===== config.mk =====
export PLATFORM = ihp-sg13g2
export DESIGN_NAME = reg_file_sb
export DESIGN_NICKNAME = d
export VERILOG_FILES = /design/src/rtl/reg_file_sb.sv
export SDC_FILE = /design/constraint.sdc
export NUM_CORES = 1
export LEC_CHECK = 0
export BUFFER_PORTS_ARGS = -buffer_cell sg13g2_buf_4
export CAP_MARGIN = 0
export CORE_MARGIN = 22
export CORE_UTILIZATION = 35
export DETAILED_ROUTE_END_ITERATION = 7
export GPL_TIMING_DRIVEN = 0
export MAX_ROUTING_LAYER = Metal4
export PLACE_DENSITY_LB_ADDON = 0.05
export SYNTH_ARGS = -nofsm -noshare
export SYNTH_HDL_FRONTEND = slang
export SYNTH_SLANG_ARGS = --single-unit
export TNS_END_PERCENT = 50

===== constraint.sdc =====
create_clock -name CLK -period 0.95 [get_ports CLK]
set_clock_uncertainty 0.1 [all_clocks]
set_input_delay 0.0475 -clock CLK [delete_from_list [all_inputs] [get_ports CLK]]
set_output_delay 0.0475 -clock CLK [all_outputs]
set_load 0.005 [all_outputs]

===== src/rtl/reg_file_sb.sv =====
// reg_file_sb: 2R/1W register file with busy scoreboard; REG_FILE_SB_BYPASS_EN enables write-to-read forwarding
module reg_file_sb #(
   parameter int DATA_W   = 8,
   parameter int ADDR_W   = 3,
   parameter int ZERO_REG = 0
) (
   input  logic              CLK,
   input  logic              RESET,
   input  logic [DATA_W-1:0] IN,
   input  logic [ADDR_W-1:0] INADDRESS,
   input  logic              WRITE,
   input  logic [ADDR_W-1:0] OUT1ADDRESS,
   input  logic [ADDR_W-1:0] OUT2ADDRESS,
   output logic [DATA_W-1:0] OUT1,
   output logic [DATA_W-1:0] OUT2,
   input  logic              RSV,
   input  logic [ADDR_W-1:0] RSVADDRESS,
   output logic              BUSY1,
   output logic              BUSY2,
   output logic              ERR
);
   localparam int DEPTH = 2**ADDR_W;
   logic [DATA_W-1:0] regs [DEPTH];
   logic [DEPTH-1:0]  busy, busy_next;
   logic              wr_en, rsv_en, err_next, zero1, zero2;
   // Hardwired-zero register swallows writes and reserves so it never flags ERR
   assign wr_en    = WRITE && !(ZERO_REG != 0 && INADDRESS == '0);
   assign rsv_en   = RSV && !(ZERO_REG != 0 && RSVADDRESS == '0);
   assign err_next = (rsv_en && busy[RSVADDRESS]) || (wr_en && !busy[INADDRESS]);
   assign zero1    = ZERO_REG != 0 && OUT1ADDRESS == '0;
   assign zero2    = ZERO_REG != 0 && OUT2ADDRESS == '0;
   // Reserve is applied after the writeback clear so a same-address reserve wins
   always_comb begin
      busy_next = busy;
      if (wr_en) busy_next[INADDRESS] = 1'b0;
      if (rsv_en) busy_next[RSVADDRESS] = 1'b1;
   end
`ifdef REG_FILE_SB_BYPASS_EN
   logic fwd1, fwd2;
   assign fwd1  = wr_en && OUT1ADDRESS == INADDRESS;
   assign fwd2  = wr_en && OUT2ADDRESS == INADDRESS;
   assign OUT1  = zero1 ? '0 : fwd1 ? IN : regs[OUT1ADDRESS];
   assign OUT2  = zero2 ? '0 : fwd2 ? IN : regs[OUT2ADDRESS];
   assign BUSY1 = !zero1 && !fwd1 && busy[OUT1ADDRESS];
   assign BUSY2 = !zero2 && !fwd2 && busy[OUT2ADDRESS];
`else
   assign OUT1  = zero1 ? '0 : regs[OUT1ADDRESS];
   assign OUT2  = zero2 ? '0 : regs[OUT2ADDRESS];
   assign BUSY1 = !zero1 && busy[OUT1ADDRESS];
   assign BUSY2 = !zero2 && busy[OUT2ADDRESS];
`endif
   always_ff @(posedge CLK) begin
      if (RESET) begin
         for (int i = 0; i < DEPTH; i++) regs[i] <= '0;
         busy <= '0;
         ERR  <= 1'b0;
      end else begin
         if (wr_en) regs[INADDRESS] <= IN;
         busy <= busy_next;
         ERR  <= err_next;
      end
   end
endmodule


==> impl_metrics.csv, run 1 <==
group,metric,value,unit
run_status,status,"finished, violations left",
run_status,violations,"fanout limit, setup timing",
sta,max_freq,896,MHz
clocking,cts_root_buf,"buf_8",
layout,fin_cells,518,
detailed_routing,avgRoutedWirePerCell,34.2,microns
layout,nets,537,
detailed_routing,wl_metal3,7990,microns
pwr,vdd_drop_max,0.0136,V
pwr,p_leak,751,nW
die,die-area,35900,sq um
die,core_area,20800,sq um
die,io_pins,43,
synthesis,ys_seq_elements,73,
synthesis,synthCells,344,
pwr,p_sw_share,16.7,%
setup_path,cp.arrival,0.97,ns
layout,drive_gt1_share,25.1,%
die,die_h,189,microns
synthesis,yosysTopAreaCell,"dfrbpq_1",
setup_path,rr_endpoint,"ERR",
grt,antenna_found_initial,0,
sta,grt_setup_unrepaired,"true",
grt,grt_pass1_vias,3329,
synthesis,netlist.area_leader.share,48.3,%
clocking,cts_sinks,73,
die,num_rows,38,
detailed_routing,viasPerCell,5.91,
setup_path,r2r_cells,5,
synthesis,avgSynthCellArea,21.5,sq um
flow_run,drv_cap,0,
setup_path,cp-endpoint,"OUT2[3]",
sta,setup_tns,-2.00,ns
setup_path,startpoint_type,"flip-flop",
setup_path,rrSetupSlack,0,ns
sta,setup_viol,18,
setup_path,reg2reg_from,"busy[1]",
place,dp_hpwl,13200,microns
synthesis,ys_types,27,
die,start_util,35.6,%
pwr,powerDensity,874,nW/um^2
sta,drv_fanout,1,
pwr,p_comb_share,8.7,%
min_path,hp-class,"input pin to flip-flop",
pwr,netSwitchingPower,0.00144,W
sta,worst_slack,-0.166,ns
synthesis,ys.warnings.count,1,
synthesis,netlist_area,7410,sq um
detailed_routing,drtAntennaViolNets,0,
detailed_routing,drc,0,
die,die_w,189,microns
setup_path,cp-startpoint,"regs[5][3]",
synthesis,synthFlopType,"dfrbpq_1",
sta,slew_viol_final,0,
clocking,numCtsBuffers,17,
sta,relSlewSlack,79.3,%
setup_path,worstSetupPathType,"flip-flop to output port",
grt,grt_overflow,0,
place,gp_congestion,0.606,
clocking,cts_tree,"done",
clocking,clk_pin_slew,0.03,ns
sta,worst_pin_slew,0.519,ns
grt,track_usage,9.45,%
clocking,cts_buffer_depth,2,
setup_path,cp_data_required_time,0.80,ns
layout,area_delta_synth_final,33.8,%
detailed_routing,metal4_length,147,microns
die,n_tap_cell,0,
grt,grt_pass1_wl,25900,microns
clocking,cts_max_level,4,
synthesis,ys_top_cells_by_count,"dfrbpq_1, a22oi_1, inv_1",
detailed_routing,drt_pass1_iterations,4,
detailed_routing,dr_total_vias,3063,
grt,grt_max_degree,17,
place,pre_cts_ws,-0.884,ns
place,portBuffers,22,
detailed_routing,wl_metal2,9570,microns
pwr,seq_power_share,49.6,%
sta,hold_violations,0,
setup_path,critical_path.max_fanout,3,
pwr,intPower,0.00722,W
detailed_routing,drt_iter0_markers,107,
pwr,clkPwrFrac,41.7,%
setup_path,end_kind,"output port",
synthesis,seq_area_frac_synth,48.3,%
synthesis,yosys-top-cells-area,"dfrbpq_1, mux4_1, a22oi_1, inv_1, mux2_1",
clocking,insertion_delay,0.30,ns
sta,post-route-period-util,117,%
detailed_routing,drt-total-wl,17700,microns
synthesis,synthMostInstantiatedCell,"dfrbpq_1",
layout,n_antenna_cell,0,
sta,min_period,1.12,ns
place,dp.cells,460,
==> critical path, cell delays in order, from the launching register on <==
cell,delay (ns)
dfrbpq_2,0.18
mux4_1,0.23
mux2_2,0.18
buf_8,0.09
==> metrics by stage <==
| step | hold WS [ns] | utilization [%] | area [sq um] | power [W] |
|---|---|---|---|---|
| final | 0.00812 | 47.6 | 9910 | 0.00866 |
| after global routing | 0.0126 | 47.6 | 9910 | 0.00889 |
| after floorplan | 0.0778 | - | 7930 | 0.00477 |
| after detailed placement | 0.174 | 40.4 | 8410 | 0.00497 |
| after CTS | 0.00551 | 47.1 | 9800 | 0.00871 |
| after global placement | 0.173 | 39.6 | 8250 | 0.00494 |
==> power by group through the flow <==
stage	Combinational (W)	Sequential [W]	Clock [W]
final	0.000751	0.00430	0.00361
after global routing	0.000799	0.00430	0.00379
after CTS	0.000737	0.00429	0.00368
after detailed placement	0.000652	0.00432	0
after global placement	0.000620	0.00432	0
after floorplan	0.000462	0.00431	0
==> worst min path at each step <==
| stage | startpoint | cells after the start | end |
|---|---|---|---|
| 2_1_floorplan | RSVADDRESS[0] | 2 | ERR |
| 3_3_place_gp | ERR | 1 | ERR |
| 3_5_place_dp | ERR | 1 | ERR |
| 4_1_cts | INADDRESS[2] | 5 | ERR |
| 5_1_grt | INADDRESS[2] | 5 | ERR |
| 6_report | INADDRESS[2] | 5 | ERR |
==> layout by cell type, fill, tap and decap left out <==
cell type / count
tiehi: 73
inv_1: 71
a22oi_1: 64
dfrbpq_1: 41
mux4_1: 39
dfrbpq_2: 32
buf_4: 31
buf_1: 30
buf_16: 19
mux2_1: 17
dlygate4sd3_1: 15
buf_2: 14
nand2_1: 13
buf_8: 12
a21oi_2: 8
o21ai_1: 8
nand2b_1: 7
nor3_2: 6
mux2_2: 3
nor2b_1: 3
and2_1: 2
nor4_2: 2
nand3_1: 2
or2_1: 1
nor2_1: 1
nor2b_2: 1
nand2b_2: 1
nand2_2: 1
a221oi_1: 1
==> registers in the layout, indices dropped and copies added (netlist names) <==
signal  flops
regs       64
busy        8
ERR         1
==> kinds of logic (layout without fill, tap and decap cells) <==
| kind of cell | Yosys count | in the layout | share of synthesized area (%) |
|---|---|---|---|
| AOI/OAI and AO/OA | 81 | 81 | 12.1 |
| buffers and inverters | 90 | 192 | 8.82 |
| DFF | 73 | 73 | 48.3 |
| muxes | 59 | 59 | 25.0 |
| other | 1 | 73 | 0.0980 |
| and+or+nand+nor | 40 | 40 | 5.64 |
==> area by class of cell <==
| cell class | instances | area, sq um |
|---|---|---|
| Fill cell | 1203 | 10900 |
| Sequential cell | 73 | 3630 |
| Multi-Input combinational cell | 180 | 3170 |
| Timing Repair Buffer | 78 | 1110 |
| Clock buffer | 17 | 749 |
| Tie cell | 73 | 530 |
| Inverter | 64 | 348 |
| Buffer | 26 | 325 |
| Clock inverter | 7 | 38.1 |
==> repair_timing <==
item	in CTS	in global routing
setup endpoints to repair	75	42
gates resized for setup	62	19
pin swaps	3	6
endpoints found under the hold margin	73	0
gates cloned	0	0
setup buffers	16	5
hold buffers	15	0
==> metal layers <==
| metal | share of wire, % | global-route usage [%] | vias to the layer above |
|---|---|---|---|
| Metal5 | 0 | - | - |
| Metal4 | 0.83 | 0 | 0 |
| Metal3 | 45 | 11.1 | 38 |
| Metal2 | 54 | 16.7 | 1393 |
| Metal1 | - | - | 1632 |
Power figures use the tool's default switching activity.
==> run 2, diff against run 1 <==
==> constraint.sdc (replaced) <==
create_clock -name CLK -period 1.2 [get_ports CLK]
set_clock_uncertainty 0.1 [all_clocks]
set_input_delay 0.18 -clock CLK [delete_from_list [all_inputs] [get_ports CLK]]
set_output_delay 0.18 -clock CLK [all_outputs]
set_load 0.005 [all_outputs]
==> run 2 against run 1 <==
  * The flow still finishes with violations (fanout limit, setup timing)
  * Setup slack improved by 0.13 ns
  * Critical path depth did not move
  * Clock-buffer cell count stayed put
  * Wire length increased by 0.12%
  * Non-clock buffer count fell by 7
  * Register-to-register slack improved by 0.23 ns
  * Sequential cell count unchanged
  * Sequential power shrank 21%
  * First-iteration DRC count is 17% higher
  * Hold slack improved by 0.014 ns
  * Clock power shrank 20%
  * Combinational power decreased by 21%
  * Critical endpoint unchanged
  * Largest cell class unchanged
  * Largest power group unchanged
==> impl_metrics.csv, run 2 (same netlist as run 1, synthesis figures left out) <==
group,metric,value,unit
sta,post-route-period-util,103,%
setup_path,critical-path-top-delay-family,"multiplexers",
detailed_routing,avgRoutedWirePerCell,34.7,microns
sta,max_freq,809,MHz
setup_path,startpoint_type,"flip-flop",
setup_path,crit_buf_inv,1,
die,die_h,189,microns
setup_path,end_kind,"output port",
layout,n_antenna_cell,0,
sta,setup_tns,-0.0965,ns
setup_path,r2r_cells,5,
clocking,cts_root_buf,"buf_8",
sta,relSlewSlack,76.7,%
grt,grt_overflow,0,
layout,area_delta_synth_final,33.2,%
pwr,power,0.00686,W
sta,setup_viol,6,
grt,grt_pass1_vias,3282,
setup_path,critPathSlowestCell,"mux4_1",
detailed_routing,drt_pass1_iterations,4,
detailed_routing,drc,0,
sta,worst_pin_slew,0.585,ns
setup_path,worstSetupPathType,"flip-flop to output port",
setup_path,path_depth,3,
detailed_routing,viasPerCell,5.88,
sta,grt_setup_unrepaired,"true",
grt,grt_max_degree,17,
place,dp_hpwl,13200,microns
sta,worst_slack,-0.0364,ns
detailed_routing,dr_total_vias,3004,
min_path,whs_path_depth,3,
layout,top_register,"regs",
detailed_routing,drt-total-wl,17700,microns
pwr,powerDensity,696,nW/um^2
grt,track_usage,9.49,%
layout,top_regs,"regs: 64 flops, busy: 8 flops, ERR: 1 flops",
min_path,hp-class,"input pin to flip-flop",
detailed_routing,drt_iter0_markers,125,
layout,mostFrequentLayoutCell,"tiehi",
layout,nFillCells,1195,
clocking,cts_tree,"done",
clocking,cts_max_level,4,
min_path,worstHoldStart,"RSVADDRESS[0]",
sta,holdWs,0.0220,ns
clocking,clk_pin_slew,0.03,ns
sta,slew_viol_final,0,
pwr,p_leak,756,nW
run_status,violations,"fanout limit, setup timing",
clocking,hold_buffers,0,
grt,grt_pass1_wl,25900,microns
setup_path,cp.arrival,0.96,ns
place,portBuffers,22,
die,start_util,35.6,%
setup_path,critical_path.max_fanout,3,
die,core_area,20800,sq um
setup_path,critical_path.cell_chain,"mux4_1 > mux2_2 > buf_8",
layout,fin_util,47.4,%
detailed_routing,drtAntennaViolNets,0,
die,n_tap_cell,0,
clocking,numCtsBuffers,17,
die,io_pins,43,
setup_path,cp-startpoint,"regs[5][3]",
setup_path,reg2reg_from,"busy[1]",
sta,min_period,1.24,ns
sta,hold_violations,0,
layout,nets,530,
run_status,status,"finished, violations left",
place,gp_congestion,0.606,
grt,antenna_found_initial,0,
clocking,cts_sinks,73,
clocking,insertion_delay,0.30,ns
flow_run,drv_cap,0,
die,num_rows,38,
layout,final_cell_mix,"tiehi, inv_1, a22oi_1",
clocking,cts_buffer_depth,2,
setup_path,cp_slowest_stage_delay,0.22,ns
pwr,vdd_drop_max,0.0107,V
setup_path,cp_data_required_time,0.92,ns
layout,drive_gt1_share,25.8,%
layout,largest_reg_flops,64,
die,die_w,189,microns
sta,drv_fanout,1,
die,die-area,35900,sq um
-- run 2: changes by cell type in the layout (fill, tap and decap cells not counted), sizes merged --
cell         before  now
buf             106  114
dlygate4sd3      15    0
-- run 2: per-layer routing --
metal	vias up	routed length, microns	track usage (%)
Metal5	-	0	-
Metal4	0	273	0
Metal3	40	7820	10.9
Metal2	1344	9630	17.2
Metal1	1620	-	-
-- run 2: worst paths after layout --
| check | endpoint | slack [ns] |
|---|---|---|
| hold reg to reg | busy[6] | 0.21 |
| hold / removal | ERR | 0.02 |
| setup / recovery | OUT2[3] | -0.04 |
| setup reg to reg | ERR | 0.23 |
-- run 2: power breakdown --
group | total [W] | switching [W] | internal, W
combinational | 0.000594 | 0.000264 | 0.000329
sequential | 0.00340 | 0.0000263 | 0.00338
clock | 0.00287 | 0.000857 | 0.00201
total | 0.00686 | 0.00115 | 0.00572
-- run 2: timing repair --
| action | in CTS | in global routing |
|---|---|---|
| setup endpoints to repair | 64 | 59 |
| pin swaps | 0 | 1 |
| resized for setup | 70 | 17 |
| setup buffers | 22 | 5 |
-- run 2: per-stage QoR --
| stage | setup slack, ns | instance area (sq um) | instances |
|---|---|---|---|
| finish | -0.0364 | 9860 | 511 |
| global route | -0.0954 | 9860 | 511 |
| CTS | -0.0440 | 9770 | 506 |
| detailed placement | -0.899 | 8410 | 460 |
| global placement | -0.162 | 8250 | 438 |
| floorplan | 0.0660 | 7930 | 416 |
-- run 2: cell type report --
cell class | instances | area (sq um) | area share (%)
Tie cell | 73 | 530 | 5.37
Inverter | 64 | 348 | 3.53
Buffer | 26 | 397 | 4.03
Sequential cell | 73 | 3640 | 36.9
Multi-Input combinational cell | 180 | 3170 | 32.2
Timing Repair Buffer | 71 | 992 | 10.1
Clock buffer | 17 | 749 | 7.60
Clock inverter | 7 | 38.1 | 0.386
-- run 2: worst register-to-register path, delay by kind of cell (launching register included) --
kind	cells	stage delay [ns]
flip-flops	1	0.20
AO/OA/AOI/OAI	1	0.20
AND/OR/NAND/NOR	2	0.14
multiplexers	1	0.13
buffers and inverters	1	0.08
==> run 3, diff against run 2 <==
--- a/config.mk
+++ b/config.mk
@@ -5,11 +5,11 @@
 export SDC_FILE = /design/constraint.sdc
 export NUM_CORES = 1
 export LEC_CHECK = 0
-export BUFFER_PORTS_ARGS = -buffer_cell sg13g2_buf_4
-export CAP_MARGIN = 0
+export CAP_MARGIN = 10
 export CORE_MARGIN = 22
 export CORE_UTILIZATION = 35
 export DETAILED_ROUTE_END_ITERATION = 7
+export DONT_BUFFER_PORTS = 1
 export GPL_TIMING_DRIVEN = 0
 export MAX_ROUTING_LAYER = Metal4
 export PLACE_DENSITY_LB_ADDON = 0.05
==> run 3 against run 2 <==
  * The run ends with fanout limit unresolved
  * Utilization decreased by 2.2 points
  * Largest cell class unchanged
  * Register-to-register slack improved by 0.04 ns
  * Wire length increased by 2.7%
==> impl_metrics.csv, run 3 (same netlist as run 1, synthesis figures left out) <==
group,metric,value,unit
setup_path,reg2reg_from,"busy[1]",
detailed_routing,avgRoutedWirePerCell,37.9,microns
pwr,p_leak,772,nW
die,start_util,35.6,%
place,dp_hpwl,13100,microns
setup_path,worstSetupPathType,"input pin to output port",
setup_path,cp-startpoint,"OUT1ADDRESS[1]",
setup_path,cp_slowest_stage_delay,0.31,ns
detailed_routing,viasPerCell,6.30,
setup_path,rr_endpoint,"ERR",
sta,max_freq,849,MHz
setup_path,crit_top_cell,"buf_1",
layout,mostFrequentLayoutCell,"tiehi",
detailed_routing,drc,0,
setup_path,critical_path.cell_chain,"buf_1 > buf_1 > mux2_1",
sta,slew_viol_final,0,
place,pre_cts_ws,-0.847,ns
run_status,status,"finished, violations left",
clocking,cts_max_level,4,
place,portBuffers,0,
die,io_pins,43,
pwr,clkPwrFrac,42.1,%
detailed_routing,drt_pass1_iterations,4,
layout,top_register,"regs",
pwr,intPower,0.00568,W
place,placed_area,8090,sq um
detailed_routing,drt-total-wl,18200,microns
sta,post-route-period-util,98.2,%
run_status,violations,"fanout limit",
die,num_rows,38,
sta,drv_fanout,1,
place,dp.cells,438,
setup_path,r2r_cells,4,
flow_run,drv_cap,0,
grt,grt_pass1_vias,3253,
detailed_routing,drtAntennaViolNets,0,
clocking,clk_pin_slew,0.03,ns
die,n_tap_cell,0,
sta,grt_setup_unrepaired,"true",
layout,nets,499,
sta,hold_violations,0,
die,die_w,189,microns
grt,track_usage,9.65,%
place,gp_congestion,0.608,
pwr,vdd_drop_max,0.00646,V
grt,antenna_found_initial,0,
setup_path,critical_path.max_fanout,8,
die,die-area,35900,sq um
grt,grt_overflow,0,
sta,worst_pin_slew,0.556,ns
layout,area_delta_synth_final,27.1,%
grt,grt_max_degree,17,
layout,nFillCells,1232,
detailed_routing,drt_iter0_markers,149,
layout,fin_cells,480,
detailed_routing,dr_total_vias,3022,
setup_path,cp-endpoint,"OUT1[1]",
layout,final_area,9410,sq um
pwr,netSwitchingPower,0.00116,W
sta,min_period,1.18,ns
die,die_h,189,microns
pwr,p_comb_share,8.3,%
clocking,numCtsBuffers,17,
setup_path,rrSetupSlack,0.27,ns
clocking,insertion_delay,0.28,ns
die,core_area,20800,sq um
pwr,p_sw_share,16.9,%
layout,drive_gt1_share,17.1,%
setup_path,cp_data_required_time,0.92,ns
clocking,cts_buffer_depth,2,
pwr,powerDensity,727,nW/um^2
setup_path,startpoint_type,"input pin",
sta,relSlewSlack,77.8,%
layout,top_regs,"regs: 64 flops, busy: 8 flops, ERR: 1 flops",
pwr,seq_power_share,49.7,%
clocking,cts_root_buf,"buf_8",
setup_path,critPathSlowestCell,"buf_1",
clocking,cts_sinks,73,
setup_path,cp.arrival,0.90,ns
min_path,hp-class,"input pin to flip-flop",
layout,largest_reg_flops,64,
sta,worst_slack,0.0221,ns
layout,n_antenna_cell,0,
setup_path,end_kind,"output port",
clocking,cts_tree,"done",
grt,grt_pass1_wl,26400,microns
sta,setup_viol,0,
layout,final_cell_mix,"tiehi, inv_1, a22oi_1",
==> run 3: changes by cell type in the layout (fill, tap and decap cells not counted), moves of 3 or more <==
cell	before	now
buf_1	38	31
buf_2	14	11
buf_4	25	5
buf_8	14	11
dfrbpq_1	39	62
dfrbpq_2	34	11
==> run 3: layout make-up <==
cell class | count | area, sq um | share of cell area [%]
tie | 73 | 530 | 5.63
clock buffer | 17 | 749 | 7.96
timing repair buffer | 40 | 610 | 6.48
buffer | 26 | 374 | 3.97
multi-input combinational | 180 | 3170 | 33.7
clock inverter | 7 | 38.1 | 0.405
inverter | 64 | 348 | 3.70
sequential | 73 | 3600 | 38.2
==> run 3: power groups by stage <==
stage          combinational [W]  clock (W)  sequential (W)
3_3_place_gp            0.000461          0         0.00342
5_1_grt                 0.000602    0.00304         0.00340
2_1_floorplan           0.000366          0         0.00341
6_report                0.000565    0.00288         0.00340
4_1_cts                 0.000548    0.00293         0.00339
3_5_place_dp            0.000487          0         0.00342
==> run 3: per-layer routing <==
layer,up-vias,GRT usage (%),wire length [microns]
Metal2,1432,17.6,9920
Metal4,0,0,280
Metal5,-,-,0
Metal3,39,11.0,8010
Metal1,1551,-,-
==> run 3: repair_timing <==
| action | CTS | global route |
|---|---|---|
| setup buffers | 5 | 11 |
| resized for setup | 42 | 14 |
| endpoints found under the setup margin | 75 | 10 |
| hold endpoints to repair | 5 | 1 |
| pin swaps | 0 | 0 |
| hold buffers | 1 | 1 |
==> run 3: stage by stage <==
step	hold slack (ns)	util, %	setup TNS (ns)	total power (W)
after detailed placement	0.218	38.8	-34.78	0.00391
after floorplan	0.191	-	0	0.00378
final	0.0280	45.2	0	0.00684
after global routing	0.0286	45.2	-0.0683	0.00704
after CTS	0.0154	44.5	0	0.00687
after global placement	0.214	38.1	-2.06	0.00388
==> run 3: critical path, delay by kind of cell <==
| kind | cells | cell delay (ns) |
|---|---|---|
| buf+inv | 2 | 0.45 |
| mux | 1 | 0.27 |
==> run 3: how the worst min path moves through the flow <==
stage | cells past startpoint | start | to | slack [ns]
detailed placement | 2 | regs[4][2] | regs[4][2] | 0.22
floorplan | 2 | busy[3] | busy[3] | 0.19
global placement | 2 | regs[4][2] | regs[4][2] | 0.21
global route | 4 | WRITE | ERR | 0.03
finish | 4 | WRITE | ERR | 0.03
CTS | 2 | RSVADDRESS[0] | busy[6] | 0.02
